==> config.mk <==
export PLATFORM = ihp-sg13g2
export DESIGN_NAME = sfx_sequencer
export DESIGN_NICKNAME = d
export VERILOG_FILES = /design/src/rtl/sfx_sequencer.sv
export SDC_FILE = /design/constraint.sdc
export NUM_CORES = 1
export LEC_CHECK = 0
export BUFFER_PORTS_ARGS = -buffer_cell sg13g2_buf_4
export CORE_MARGIN = 25
export CORE_UTILIZATION = 35
export DETAILED_ROUTE_END_ITERATION = 8
export PLACE_DENSITY = 0.52
export SKIP_LAST_GASP = 1
export SYNTH_ARGS = -nofsm -noshare
export SYNTH_HDL_FRONTEND = slang
export SYNTH_SLANG_ARGS = --single-unit
==> constraint.sdc <==
create_clock -name clk -period 1.71 [get_ports clk]
set_input_delay 0 -clock clk [delete_from_list [all_inputs] [get_ports clk]]
set_output_delay 0 -clock clk [all_outputs]
set_load 0.01 [all_outputs]
==> src/rtl/sfx_sequencer.sv <==
// Multi-channel sound-effect sequencer: latches event pulses and plays the highest-priority
// pending melody from parameter ROMs, one note per tick. Build option SFX_PREEMPT_EN enables preemption.
//
// state | meaning
// IDLE  | silent; on tick, start the lowest-index pending event
// PLAY  | sounding notes of active_event, one per tick
// REST  | one silent tick between repeats of the same melody
module sfx_sequencer #(
   parameter int NUM_EVENTS = 4,
   parameter int TONE_W     = 4,
   parameter int MAX_NOTES  = 8,
   parameter int LEN_W      = $clog2(MAX_NOTES + 1),
   parameter int REP_W      = 2,
   parameter logic [NUM_EVENTS*MAX_NOTES*TONE_W-1:0] NOTE_ROM =
      128'h00000006_00000004_79790740_25792229,
   parameter logic [NUM_EVENTS*LEN_W-1:0] LEN_ROM = 16'h1188,
   parameter logic [NUM_EVENTS*REP_W-1:0] REP_ROM = 8'h5A
) (
   input  logic                          clk,
   input  logic                          resetN,
   input  logic                          tick,
   input  logic [NUM_EVENTS-1:0]         event_pulse,
   output logic                          enable_sound,
   output logic [TONE_W-1:0]             tone,
   output logic                          busy,
   output logic [$clog2(NUM_EVENTS)-1:0] active_event,
   output logic                          done
);
   localparam int EV_W  = $clog2(NUM_EVENTS);
   localparam int IDX_W = (MAX_NOTES > 1) ? $clog2(MAX_NOTES) : 1;

   typedef enum logic [1:0] {IDLE = 2'd0, PLAY = 2'd1, REST = 2'd2} state_t;

   state_t                state, state_n;
   logic [IDX_W-1:0]      note_idx, note_idx_n;
   logic [REP_W-1:0]      rep_cnt, rep_cnt_n;
   logic [NUM_EVENTS-1:0] pending, clr_mask;
   logic [TONE_W-1:0]     tone_n;
   logic                  enable_n, busy_n, done_n, start;
   logic [EV_W-1:0]       active_n, sel_ev;
   logic                  sel_any;
   logic [LEN_W-1:0]      sel_len, act_len, nxt_idx;
   logic                  more_reps;

   // Length of zero disables the event; oversized lengths clamp to the note table depth.
   function automatic logic [LEN_W-1:0] len_of(input logic [EV_W-1:0] e);
      logic [LEN_W-1:0] l;
      l = LEN_ROM[int'(e)*LEN_W +: LEN_W];
      if (int'(l) > MAX_NOTES) l = LEN_W'(MAX_NOTES);
      return l;
   endfunction

   function automatic logic [REP_W:0] reps_of(input logic [EV_W-1:0] e);
      logic [REP_W-1:0] r;
      r = REP_ROM[int'(e)*REP_W +: REP_W];
      return (r == '0) ? (REP_W+1)'(1) : {1'b0, r};
   endfunction

   function automatic logic [TONE_W-1:0] note_of(input logic [EV_W-1:0] e,
                                                 input logic [IDX_W-1:0] n);
      return NOTE_ROM[(int'(e)*MAX_NOTES + int'(n))*TONE_W +: TONE_W];
   endfunction

   always_comb begin
      sel_any = 1'b0;
      sel_ev  = '0;
      for (int i = NUM_EVENTS - 1; i >= 0; i--) begin
         if (pending[i]) begin
            sel_any = 1'b1;
            sel_ev  = EV_W'(i);
         end
      end
   end

   assign sel_len   = len_of(sel_ev);
   assign act_len   = len_of(active_event);
   assign nxt_idx   = LEN_W'(note_idx) + LEN_W'(1);
   assign more_reps = ({1'b0, rep_cnt} + (REP_W+1)'(1)) < reps_of(active_event);

   always_comb begin
      state_n    = state;
      note_idx_n = note_idx;
      rep_cnt_n  = rep_cnt;
      tone_n     = tone;
      enable_n   = enable_sound;
      busy_n     = busy;
      active_n   = active_event;
      done_n     = 1'b0;
      clr_mask   = '0;
      start      = 1'b0;
      if (tick) begin
         case (state)
            IDLE: begin
               if (sel_any) begin
                  clr_mask[sel_ev] = 1'b1;
                  start            = (sel_len != '0);
               end
            end
            PLAY: begin
               if (nxt_idx < act_len) begin
                  note_idx_n = IDX_W'(nxt_idx);
                  tone_n     = note_of(active_event, IDX_W'(nxt_idx));
               end else if (more_reps) begin
                  state_n  = REST;
                  enable_n = 1'b0;
               end else begin
                  state_n  = IDLE;
                  enable_n = 1'b0;
                  busy_n   = 1'b0;
                  done_n   = 1'b1;
               end
            end
            REST: begin
               state_n    = PLAY;
               note_idx_n = '0;
               tone_n     = note_of(active_event, '0);
               enable_n   = 1'b1;
               rep_cnt_n  = rep_cnt + REP_W'(1);
            end
            default: state_n = IDLE;
         endcase
`ifdef SFX_PREEMPT_EN
         // A disabled (zero-length) higher-priority request is only cleared; play continues.
         if (state != IDLE && sel_any && sel_ev < active_event) begin
            clr_mask[sel_ev] = 1'b1;
            start            = (sel_len != '0);
         end
`endif
         if (start) begin
            state_n    = PLAY;
            note_idx_n = '0;
            rep_cnt_n  = '0;
            tone_n     = note_of(sel_ev, '0);
            enable_n   = 1'b1;
            busy_n     = 1'b1;
            active_n   = sel_ev;
            done_n     = 1'b0;
         end
      end
   end

   always_ff @(posedge clk or negedge resetN) begin
      if (!resetN) begin
         state        <= IDLE;
         note_idx     <= '0;
         rep_cnt      <= '0;
         pending      <= '0;
         tone         <= '0;
         enable_sound <= 1'b0;
         busy         <= 1'b0;
         active_event <= '0;
         done         <= 1'b0;
      end else begin
         state        <= state_n;
         note_idx     <= note_idx_n;
         rep_cnt      <= rep_cnt_n;
         // set wins over clear so a pulse for the event being started re-queues it
         pending      <= (pending & ~clr_mask) | event_pulse;
         tone         <= tone_n;
         enable_sound <= enable_n;
         busy         <= busy_n;
         active_event <= active_n;
         done         <= done_n;
      end
   end
endmodule

==> ihp-sg13g2_excerpts/config.mk <==
# Some lines of ihp-sg13g2/config.mk
# A value set with ?= is a default, which the design's own settings replace.
export DONT_USE_CELLS += \
sg13g2_lgcp_1 \
sg13g2_sighold \
sg13g2_slgcp_1 \
sg13g2_dfrbp_2
export MIN_ROUTING_LAYER    ?= Metal2
export MAX_ROUTING_LAYER    ?= Metal5
==> ihp-sg13g2_excerpts/tech.lef <==
# Some lines of ihp-sg13g2/lef/sg13g2_tech.lef
LAYER Metal2
  TYPE ROUTING ;
  DIRECTION VERTICAL ;
  PITCH 0.48 ;
  WIDTH 0.20 ;
END Metal2
LAYER Metal3
  TYPE ROUTING ;
  DIRECTION HORIZONTAL ;
  PITCH 0.42 ;
  WIDTH 0.20 ;
END Metal3
LAYER Metal4
  TYPE ROUTING ;
  DIRECTION VERTICAL ;
  PITCH 0.48 ;
  WIDTH 0.20 ;
END Metal4
LAYER Metal5
  TYPE ROUTING ;
  DIRECTION HORIZONTAL ;
  PITCH 0.42 ;
  WIDTH 0.20 ;
END Metal5
# Some lines of ihp-sg13g2/lef/sg13g2_stdcell.lef
SITE CoreSite
  CLASS CORE ;
  SIZE 0.48 BY 3.78 ;
END CoreSite
==> ihp-sg13g2_excerpts/setRC.tcl <==
# Some lines of ihp-sg13g2/setRC.tcl
# Resistance in kohm and capacitance in pF, per um of wire. Final timing uses extracted values instead.
set_layer_rc -layer Metal2 -resistance 2.53519E-03 -capacitance 1.69121E-04
set_layer_rc -layer Metal3 -resistance 1.54329E-03 -capacitance 1.82832E-04
set_layer_rc -layer Metal4 -resistance 6.31424E-04 -capacitance 1.66454E-04
set_layer_rc -layer Metal5 -resistance 6.84051E-04 -capacitance 8.57431E-05
set_wire_rc -signal -resistance 2.07259E-03 -capacitance 1.73072E-04
set_wire_rc -clock -resistance 2.48603E-03 -capacitance 1.44812E-04
==> ihp-sg13g2_excerpts/cells.lib <==
/* Parts of the Liberty data used for synthesis and timing (excerpt, values as in the source). It
   holds, for a selection of cell families, the type with the most instances after synthesis (run
   1). It also covers part of the worst setup path after synthesis (run 1). Some of that path's arcs
   have their delay table, with only the index points near the path's slews and loads. Everything
   else is left out. */
/* ihp-sg13g2/lib/sg13g2_stdcell_typ_1p20V_25C.lib */
library (sg13g2_stdcell_typ_1p20V_25C) {
  delay_model : table_lookup;
  capacitive_load_unit (1,pf);
  leakage_power_unit : "1pW";
  time_unit : "1ns";
  voltage_unit : "1V";
  input_threshold_pct_fall : 50;
  input_threshold_pct_rise : 50;
  nom_temperature : 25;
  nom_voltage : 1.2;
  output_threshold_pct_fall : 50;
  output_threshold_pct_rise : 50;
  slew_lower_threshold_pct_fall : 20;
  slew_lower_threshold_pct_rise : 20;
  slew_upper_threshold_pct_fall : 80;
  slew_upper_threshold_pct_rise : 80;
  operating_conditions (sg13g2_stdcell_typ_1p20V_25C) {
    process : 1;
    temperature : 25;
    voltage : 1.2;
  }
  lu_table_template (TIMING_DELAY_7x7ds1) {
    variable_1 : input_net_transition;
    variable_2 : total_output_net_capacitance;
  }
  cell (sg13g2_and2_1) {
    area : 9.072;
    pin (X) {
      direction : "output";
      function : "(A*B)";
      timing () {
        related_pin : "B";
        timing_sense : positive_unate;
        timing_type : combinational;
        cell_fall (TIMING_DELAY_7x7ds1) {
          index_1 ("0.0186, 0.0966");
          index_2 ("0.001, 0.0234, 0.039");
          values ( \
            "0.0614448, 0.117965, 0.153018", \
            "0.0973659, 0.155017, 0.190214" \
          );
        }
      }
    }
    pin (A) {
      direction : "input";
      capacitance : 0.00254256;
    }
    pin (B) {
      direction : "input";
      capacitance : 0.00253612;
    }
  }
  cell (sg13g2_buf_2) {
    area : 9.072;
    pin (X) {
      direction : "output";
      function : "A";
      timing () {
        related_pin : "A";
        timing_sense : positive_unate;
        timing_type : combinational;
        cell_rise (TIMING_DELAY_7x7ds1) {
          index_1 ("0.0186, 0.0966");
          index_2 ("0.001, 0.0468");
          values ( \
            "0.0560683, 0.126202", \
            "0.0935084, 0.164723" \
          );
        }
      }
    }
    pin (A) {
      direction : "input";
      capacitance : 0.00261926;
    }
  }
  cell (sg13g2_dfrbpq_1) {
    area : 48.9888;
    cell_leakage_power : 510.516;
    pin (Q) {
      direction : "output";
      function : "IQ";
      timing () {
        related_pin : "CLK";
        timing_sense : non_unate;
        timing_type : rising_edge;
        cell_rise (TIMING_DELAY_7x7ds1) {
          index_1 ("0.0186, 0.0966");
          index_2 ("0.001, 0.0234");
          values ( \
            "0.156312, 0.221556", \
            "0.193883, 0.259702" \
          );
        }
      }
    }
    pin (CLK) {
      direction : "input";
      capacitance : 0.00276968;
    }
    pin (D) {
      direction : "input";
      capacitance : 0.00141962;
    }
    pin (RESET_B) {
      direction : "input";
      capacitance : 0.00508666;
    }
    ff (IQ,IQN) {
      clear : "RESET_B'";
      clocked_on : "CLK";
      next_state : "D";
    }
  }
  cell (sg13g2_nand2_1) {
    area : 7.2576;
    cell_leakage_power : 81.2456;
    pin (Y) {
      direction : "output";
      function : "!(A*B)";
    }
    pin (A) {
      direction : "input";
      capacitance : 0.00288593;
    }
    pin (B) {
      direction : "input";
      capacitance : 0.00297812;
    }
  }
  cell (sg13g2_nor2b_1) {
    area : 9.072;
    pin (Y) {
      direction : "output";
      function : "!(A+!B_N)";
      timing () {
        related_pin : "B_N";
        timing_sense : positive_unate;
        timing_type : combinational;
        cell_rise (TIMING_DELAY_7x7ds1) {
          index_1 ("0.0186, 0.0966");
          index_2 ("0.001, 0.0234");
          values ( \
            "0.0718906, 0.203199", \
            "0.105429, 0.236985" \
          );
        }
      }
    }
    pin (A) {
      direction : "input";
      capacitance : 0.00292348;
    }
    pin (B_N) {
      direction : "input";
      capacitance : 0.00226593;
    }
  }
  cell (sg13g2_nor4_1) {
    area : 10.8864;
    pin (Y) {
      direction : "output";
      function : "!(A+B+C+D)";
      timing () {
        related_pin : "B";
        timing_sense : negative_unate;
        timing_type : combinational;
        cell_rise (TIMING_DELAY_7x7ds1) {
          index_1 ("0.0186, 0.0966");
          index_2 ("0.001, 0.0234");
          values ( \
            "0.110973, 0.377816", \
            "0.136035, 0.404107" \
          );
        }
      }
      timing () {
        related_pin : "C";
        timing_sense : negative_unate;
        timing_type : combinational;
        cell_fall (TIMING_DELAY_7x7ds1) {
          index_1 ("0.0186, 0.0966");
          index_2 ("0.001, 0.0234");
          values ( \
            "0.0292068, 0.0805655", \
            "0.0591846, 0.127837" \
          );
        }
      }
    }
    pin (A) {
      direction : "input";
      capacitance : 0.00298675;
    }
    pin (B) {
      direction : "input";
      capacitance : 0.003003;
    }
    pin (C) {
      direction : "input";
      capacitance : 0.00297233;
    }
    pin (D) {
      direction : "input";
      capacitance : 0.00283259;
    }
  }
  cell (sg13g2_o21ai_1) {
    area : 9.072;
    cell_leakage_power : 126.64;
    pin (Y) {
      direction : "output";
      function : "!((A1+A2)*B1)";
      timing () {
        related_pin : "A2";
        timing_sense : negative_unate;
        timing_type : combinational;
        cell_fall (TIMING_DELAY_7x7ds1) {
          index_1 ("0.0186, 0.0966, 0.174, 0.3294");
          index_2 ("0.001, 0.0234");
          values ( \
            "0.0393224, 0.133673", \
            "0.0625656, 0.168741", \
            "0.0752713, 0.197652", \
            "0.0903018, 0.244209" \
          );
        }
      }
    }
    pin (A1) {
      direction : "input";
      capacitance : 0.00337155;
    }
    pin (A2) {
      direction : "input";
      capacitance : 0.0033406;
    }
    pin (B1) {
      direction : "input";
      capacitance : 0.00320963;
    }
  }
}
==> Use of the excerpt's cells after synthesis (run 1) <==
{ "synth_cells_by_type": {"columns": ["cell_type", "count", "area_um2"], "rows": [
  ["dfrbpq_1", 20, 979.8],
  ["o21ai_1", 19, 172.4],
  ["nand2_1", 11, 79.8],
  ["nor4_1", 4, 43.5],
  ["and2_1", 2, 18.1],
  ["nor2b_1", 2, 18.1],
  ["buf_2", 1, 9.1],
  ["types not in the excerpt (25)", 72, 767.3],
  ["all cells", 131, 2088.2]
]} }

==> Cell delays on the worst setup path before layout (run 1) <==
No wires, ideal clock.
{ "synth_path_start": {"path_type": "register to register", "launch_clk_at_ns": 0.0000} }
{ "synth_arcs": {"columns": ["cell_type", "arc", "edges", "input_transition_ns", "load_cap_pF", "cell_delay_ns", "t_out_ns"], "rows": [
  ["dfrbpq_1", "CLK -> Q", "rise -> rise", 0.0000, 0.0087, 0.1698, 0.1698],
  ["buf_8", "A -> X", "rise -> rise", 0.0467, 0.0366, 0.0835, 0.2533],
  ["nor2b_1", "B_N -> Y", "rise -> rise", 0.0327, 0.0052, 0.1028, 0.3561],
  ["buf_2", "A -> X", "rise -> rise", 0.0745, 0.0311, 0.1295, 0.4856],
  ["nor4_1", "C -> Y", "rise -> fall", 0.0747, 0.0030, 0.0565, 0.5421],
  ["nor4_1", "B -> Y", "fall -> rise", 0.0478, 0.0035, 0.1505, 0.6926],
  ["o21ai_1", "A2 -> Y", "rise -> fall", 0.1242, 0.0025, 0.0745, 0.7671],
  ["and2_1", "B -> X", "fall -> fall", 0.0474, 0.0014, 0.0758, 0.8429]
]} }
{ "synth_path_end": {"arrival_time_ns": 0.8429, "t_required_ns": 1.5932, "path_slack_ns": 0.7503} }

==> results of run 1 <==
-- cell usage after synthesis --
library cell / count / share of area (%)
nand2_2: 1 / 0.52
nor2b_2: 1 / 0.61
buf_1: 2 / 0.70
a221oi_1: 1 / 0.70
and2_1: 2 / 0.87
nor3_2: 1 / 0.78
inv_1: 10 / 2.6
xnor2_1: 2 / 1.4
nand3b_1: 2 / 1.2
and3_1: 1 / 0.61
nand4_1: 2 / 1.0
or2_1: 1 / 0.43
a21o_1: 4 / 2.4
nor4_2: 1 / 1.0
o21ai_1: 19 / 8.3
nor4_1: 4 / 2.1
nor2b_1: 2 / 0.87
nand2b_1: 6 / 2.6
a21oi_2: 2 / 1.4
a21oi_1: 5 / 2.2
nor2_2: 2 / 1.0
buf_8: 4 / 4.5
nand2_1: 11 / 3.8
nor2_1: 5 / 1.7
dfrbpq_1: 20 / 47
nor3_1: 7 / 3.0
or2_2: 1 / 0.52
nand2b_2: 1 / 0.70
buf_2: 1 / 0.43
a22oi_1: 4 / 2.1
buf_4: 1 / 0.70
nand3_1: 5 / 2.2
-- final cells by class --
| class | instances | share of cell area (%) |
|---|---|---|
| timing repair buffer | 28 | 14.66 |
| inverter | 10 | 2.290 |
| sequential | 20 | 41.22 |
| multi-input combinational | 93 | 38.78 |
| clock buffer | 5 | 3.053 |
-- registers in the layout, indices dropped and copies added, names as in the netlist --
| signal | flops |
|---|---|
| busy | 1 |
| pending | 4 |
| rep_cnt | 2 |
| state | 2 |
| enable_sound | 1 |
| tone | 4 |
| note_idx | 3 |
| done | 1 |
| active_event | 2 |
-- where the power goes --
| part | internal [mW] | switching (mW) |
|---|---|---|
| Clock | 0.108 | 0.108 |
| Combinational | 0.250 | 0.274 |
| Sequential | 0.786 | 0.0726 |
-- cell families after synthesis --
kind of cell	synth area share [%]
buffers and inverters	8.949
XOR/XNOR	1.390
AO/OA/AOI/OAI	17.02
AND/OR/NAND/NOR	25.72
flip-flops	46.92
-- per-stage QoR --
step	area (µm²)	util, %	hold WS, ps	cells
2_1_floorplan	2088	-	96.75	131
3_3_place_gp	2239	38.56	161.2	147
3_5_place_dp	2239	38.56	160.9	147
4_1_cts	2377	40.94	6.855	156
5_1_grt	2377	40.94	0.04711	156
6_report	2377	40.94	8.880	156
-- metal layers --
metal	routed length [µm]	part of all wire [%]	GRT usage, %
Metal4	57	1.4	0
Metal5	0	0	0
Metal3	1891	48	5.981
Metal2	1983	50	9.149
-- worst min-delay path by stage --
stage | startpoint | end | slack, ps | cells past startpoint
final | resetN | done | 9 | 1
after CTS | resetN | done | 7 | 1
after global routing | resetN | done | 0.05 | 1
after floorplan | resetN | active_event[0] | 100 | 0
after detailed placement | event_pulse[1] | pending[1] | 160 | 2
after global placement | event_pulse[1] | pending[1] | 160 | 2
-- layout by cell type (no fill, tap or decap), types with 5 or more instances in the layout --
cell type	synthesis	routed
a21oi_1	5	5
buf_1	2	9
buf_4	1	20
dfrbpq_1	20	20
inv_1	10	10
nand2_1	11	11
nand2b_1	6	6
nand3_1	5	5
nor2_1	5	5
nor3_1	7	7
o21ai_1	19	19
-- timing repair --
action / in CTS / in global routing
hold buffers: 4 / 0
hold endpoints to repair: 4 / 0
setup buffers: 0 / 0
-- critical path: stages, from the launching register on --
cell and delay [ps]:
dfrbpq_1 180, buf_1 150, nor2_2 130, a21oi_2 80, nand3b_1 320, o21ai_1 170, and2_1 110
==> impl_metrics.json, run 1 <==
{
  "startpoint": "state[1]",
  "ys_types": 32,
  "pin_count": 16,
  "fin_nets": 165,
  "tritoncts": "built",
  "worst_pin_slew_ps": 333.8,
  "drc": 0,
  "rsz0062_at_grt": "no",
  "fin_crit_sh_pct": 73.27,
  "wl_um": 3932,
  "die-area_um2": 16190,
  "routabilityCongestion": 0.4884,
  "clk_path_buf_depth": 2,
  "cp-start-kind": "register",
  "port-buffer-count": 15,
  "report.final.slew_viol_count": 0,
  "cp.required_ps": 1790,
  "tapCellCount": 0,
  "cts_resized": 0,
  "yosys_warnings": 1,
  "final-seq-area_um2": 979.8,
  "cap_violations": 0,
  "htree_levels": 2,
  "coreArea_um2": 5806,
  "viasPerCell": 6.295,
  "hold_path_class": "in2async",
  "antenna_found_initial": 0,
  "die_x_um": 127.2,
  "dr_total_vias": 982,
  "worstRegToRegCells": 6,
  "r2r-end": "note_idx[2]",
  "drv_fanout": 0,
  "clkTransAtPathRegs_ps": 40,
  "drive_above_1_share_pct": 19.23,
  "fin_crit_ps": 1253,
  "worstPathArrival_ps": 1330,
  "place_ws_ps": 472.3,
  "firstDrtPassIters": 4,
  "critical_path.endpoint": "note_idx[2]",
  "finalPower_mw": 1.598,
  "r2r_slack_ps": 460,
  "finalClockSkew_ps": 3.406,
  "cts_sinks": 20,
  "path_class": "reg2reg",
  "synth.yosys.seq_area_share_pct": 46.92,
  "hold_violations": 0,
  "fin_ws_ps": 457.1,
  "hpwl_um": 3027,
  "syn_area_per_cell_um2": 15.94,
  "cts_made_buffers": 5,
  "syn_nets": 138,
  "synthesis.area_um2": 2088,
  "insertion_delay_ps": 190,
  "postRouteAntennaNets": 0,
  "vdd_ir_drop_max_v": 0.006134,
  "grt_usage_pct": 3.692,
  "routedWlPerCell_um": 25.21,
  "end_kind": "register",
  "overflow": 0,
  "grt_max_degree": 9,
  "rows": 20,
  "synthCells": 131,
  "die_h_um": 127.2,
  "area_delta_synth_final_pct": 13.81,
  "multi_input_area_um2": 921.7,
  "initial_core_util_pct": 35.97,
  "fmax_ghz": 0.7981,
  "cts_root_buf": "buf_4",
  "finalSetupViolations": 0,
  "setup_tns_ps": 0,
  "timing.rr.start": "state[1]",
  "grt_pass1_vias": 1035,
  "maxSlewHeadroom_pct": 86.69,
  "antenna_cells": 0,
  "cp_max_fo": 8,
  "grt_pass1_wl_um": 6523,
  "synth_seq_cells": 20,
  "outcome": "complete, no violations",
  "power_leakage_nw": 224.6,
  "drt-initial-drc-count": 80,
  "fillCellCount": 374,
  "power_density_nw_per_um2": 672.5
}
Power figures use the tool's default switching activity.
==> run 2: changes to the inputs <==
- PLACE_DENSITY: 0.52 -> 0.54
- clock period: 1.71 -> 1.1 ns (I/O delays scaled with it)
==> run 2 against run 1 <==
Effect of this change: setup slack got worse by 390 ps; count of clock-buffer cells in the layout did not move; clock skew fell by 1.3 ps; sequential power rose by 56%; utilization rose by 2.1 points; clock power rose by 50%; sequential share of layout area fell by 1.9 points; maximum frequency rose by 22%; global-route usage barely moved; register-to-register slack got worse by 390 ps; non-clock buffer count rose by 14; total power rose by 58%; highest routed layer is now Metal5.
==> impl_metrics.json, run 2 (same netlist as run 1, synthesis figures left out) <==
{
  "antenna_found_initial": 0,
  "power_density_nw_per_um2": 1014,
  "worstPathArrival_ps": 1110,
  "port-buffer-count": 15,
  "wl_um": 4215,
  "busiest_layer": "Metal2",
  "drv_fanout": 0,
  "cts_root_buf": "buf_4",
  "hold_violations": 0,
  "worstRegToRegCells": 5,
  "dr_total_vias": 1068,
  "place_ws_ps": 41.02,
  "fin_crit_sh_pct": 93.51,
  "grt_usage_pct": 3.673,
  "die_h_um": 127.2,
  "drt-initial-drc-count": 68,
  "path_class": "reg2reg",
  "r2r-end": "tone[1]",
  "fin_ws_ps": 71.44,
  "firstDrtPassIters": 4,
  "biggestRegsByFlops": "pending: 4 flops, tone: 4 flops, note_idx: 3 flops",
  "hpwl_um": 3248,
  "fillCellCount": 367,
  "cpPeakStageDelay_ps": 240,
  "cts_sinks": 20,
  "fin_crit_ps": 1029,
  "fmax_ghz": 0.9722,
  "tapCellCount": 0,
  "maxSlewHeadroom_pct": 90.68,
  "die-area_um2": 16190,
  "cap_violations": 0,
  "grt_max_degree": 9,
  "outcome": "complete, no violations",
  "drive_above_1_share_pct": 21.76,
  "fin_nets": 179,
  "hold_path_class": "in2async",
  "drt-metal2-wl_um": 2063,
  "timing.hold.ws_ps": 19.16,
  "overflow": 0,
  "startpoint": "state[1]",
  "grtUsagemetal3_pct": 6.293,
  "tritoncts": "built",
  "clk_path_buf_depth": 2,
  "cts_made_buffers": 5,
  "cp_max_fo": 5,
  "wl_metal3_um": 1955,
  "cp.required_ps": 1180,
  "cp-start-kind": "register",
  "finalSetupViolations": 0,
  "use_metal2_pct": 8.623,
  "final_cell_mix": "21 x buf_4, 19 x o21ai_1, 19 x buf_1",
  "routabilityCongestion": 0.4858,
  "end_kind": "register",
  "vdd_ir_drop_max_v": 0.01651,
  "routedWlPerCell_um": 24.79,
  "power_leakage_nw": 218.8,
  "drc": 0,
  "insertion_delay_ps": 190,
  "wl_metal4_um": 191,
  "worst_pin_slew_ps": 233.6,
  "r2r_slack_ps": 70,
  "setup_tns_ps": 0,
  "finalPower_mw": 2.533,
  "fin_util_pct": 43.03,
  "initial_core_util_pct": 35.97,
  "path_cells": "nor2b_2 -> nor4_1 -> nor4_1 -> o21ai_1 -> and2_1",
  "report.final.slew_viol_count": 0,
  "clkTransAtPathRegs_ps": 40,
  "grt_use_metal4_pct": 0.02923,
  "grt_pass1_vias": 1079,
  "antenna_cells": 0,
  "area_delta_synth_final_pct": 19.64,
  "rsz0062_at_grt": "no",
  "die_x_um": 127.2,
  "pin_count": 16,
  "finalClockSkew_ps": 2.098,
  "critical_path.endpoint": "tone[1]",
  "rows": 20,
  "coreArea_um2": 5806,
  "final_common_cell": "buf_4",
  "postRouteAntennaNets": 0,
  "timing.rr.start": "state[1]",
  "grt_pass1_wl_um": 6566,
  "htree_levels": 2,
  "cpMostUsedCell": "nor4_1",
  "viasPerCell": 6.282,
  "crit_slowest_cell": "dfrbpq_1"
}
-- run 2: final cells by class --
class | count | area [µm²] | share of cell area [%]
inverters | 10 | 54.43 | 2.179
repair buffers | 42 | 462.7 | 18.52
clock buffers | 5 | 72.58 | 2.905
multi-input cells | 93 | 925.3 | 37.04
flip-flops and latches | 20 | 983.4 | 39.36
-- run 2: worst max-delay path: cells and delay by family (launching register included) --
family | cells | cell delay, ps
AND/OR/NAND/NOR | 4 | 580
flip-flops | 1 | 240
AO/OA/AOI/OAI | 1 | 100
-- run 2: stage by stage --
stage	cells	instance area (µm²)
floorplan	131	2088
global placement	158	2322
detailed placement	158	2322
CTS	167	2460
global route	170	2498
finish	170	2498
-- run 2: report_power, final --
group | internal, mW | switching (mW) | total, mW
Clock | 0.167 | 0.156 | 0.323
Sequential | 1.23 | 0.112 | 1.34
Combinational | 0.423 | 0.445 | 0.868
Total | 1.82 | 0.713 | 2.53
-- run 2: worst min path at each step --
| stage | from | endpoint | cells past startpoint |
|---|---|---|---|
| 5_1_grt | resetN | done | 1 |
| 6_report | resetN | done | 1 |
| 3_3_place_gp | event_pulse[0] | pending[0] | 2 |
| 3_5_place_dp | event_pulse[1] | pending[1] | 2 |
| 2_1_floorplan | resetN | active_event[0] | 0 |
| 4_1_cts | resetN | done | 1 |
-- run 2: repair_timing --
| item | in CTS | in global routing |
|---|---|---|
| setup endpoints to repair | 0 | 5 |
| resized for setup | 0 | 4 |
| hold buffers | 4 | 0 |
| endpoints found under the hold margin | 4 | 0 |
| setup buffers | 0 | 3 |
-- run 2: metal layers --
metal / share of wire (%) / vias up
Metal1: - / 554
Metal2: 49 / 475
Metal3: 46 / 37
Metal4: 4.5 / 2
Metal5: 0.095 / -
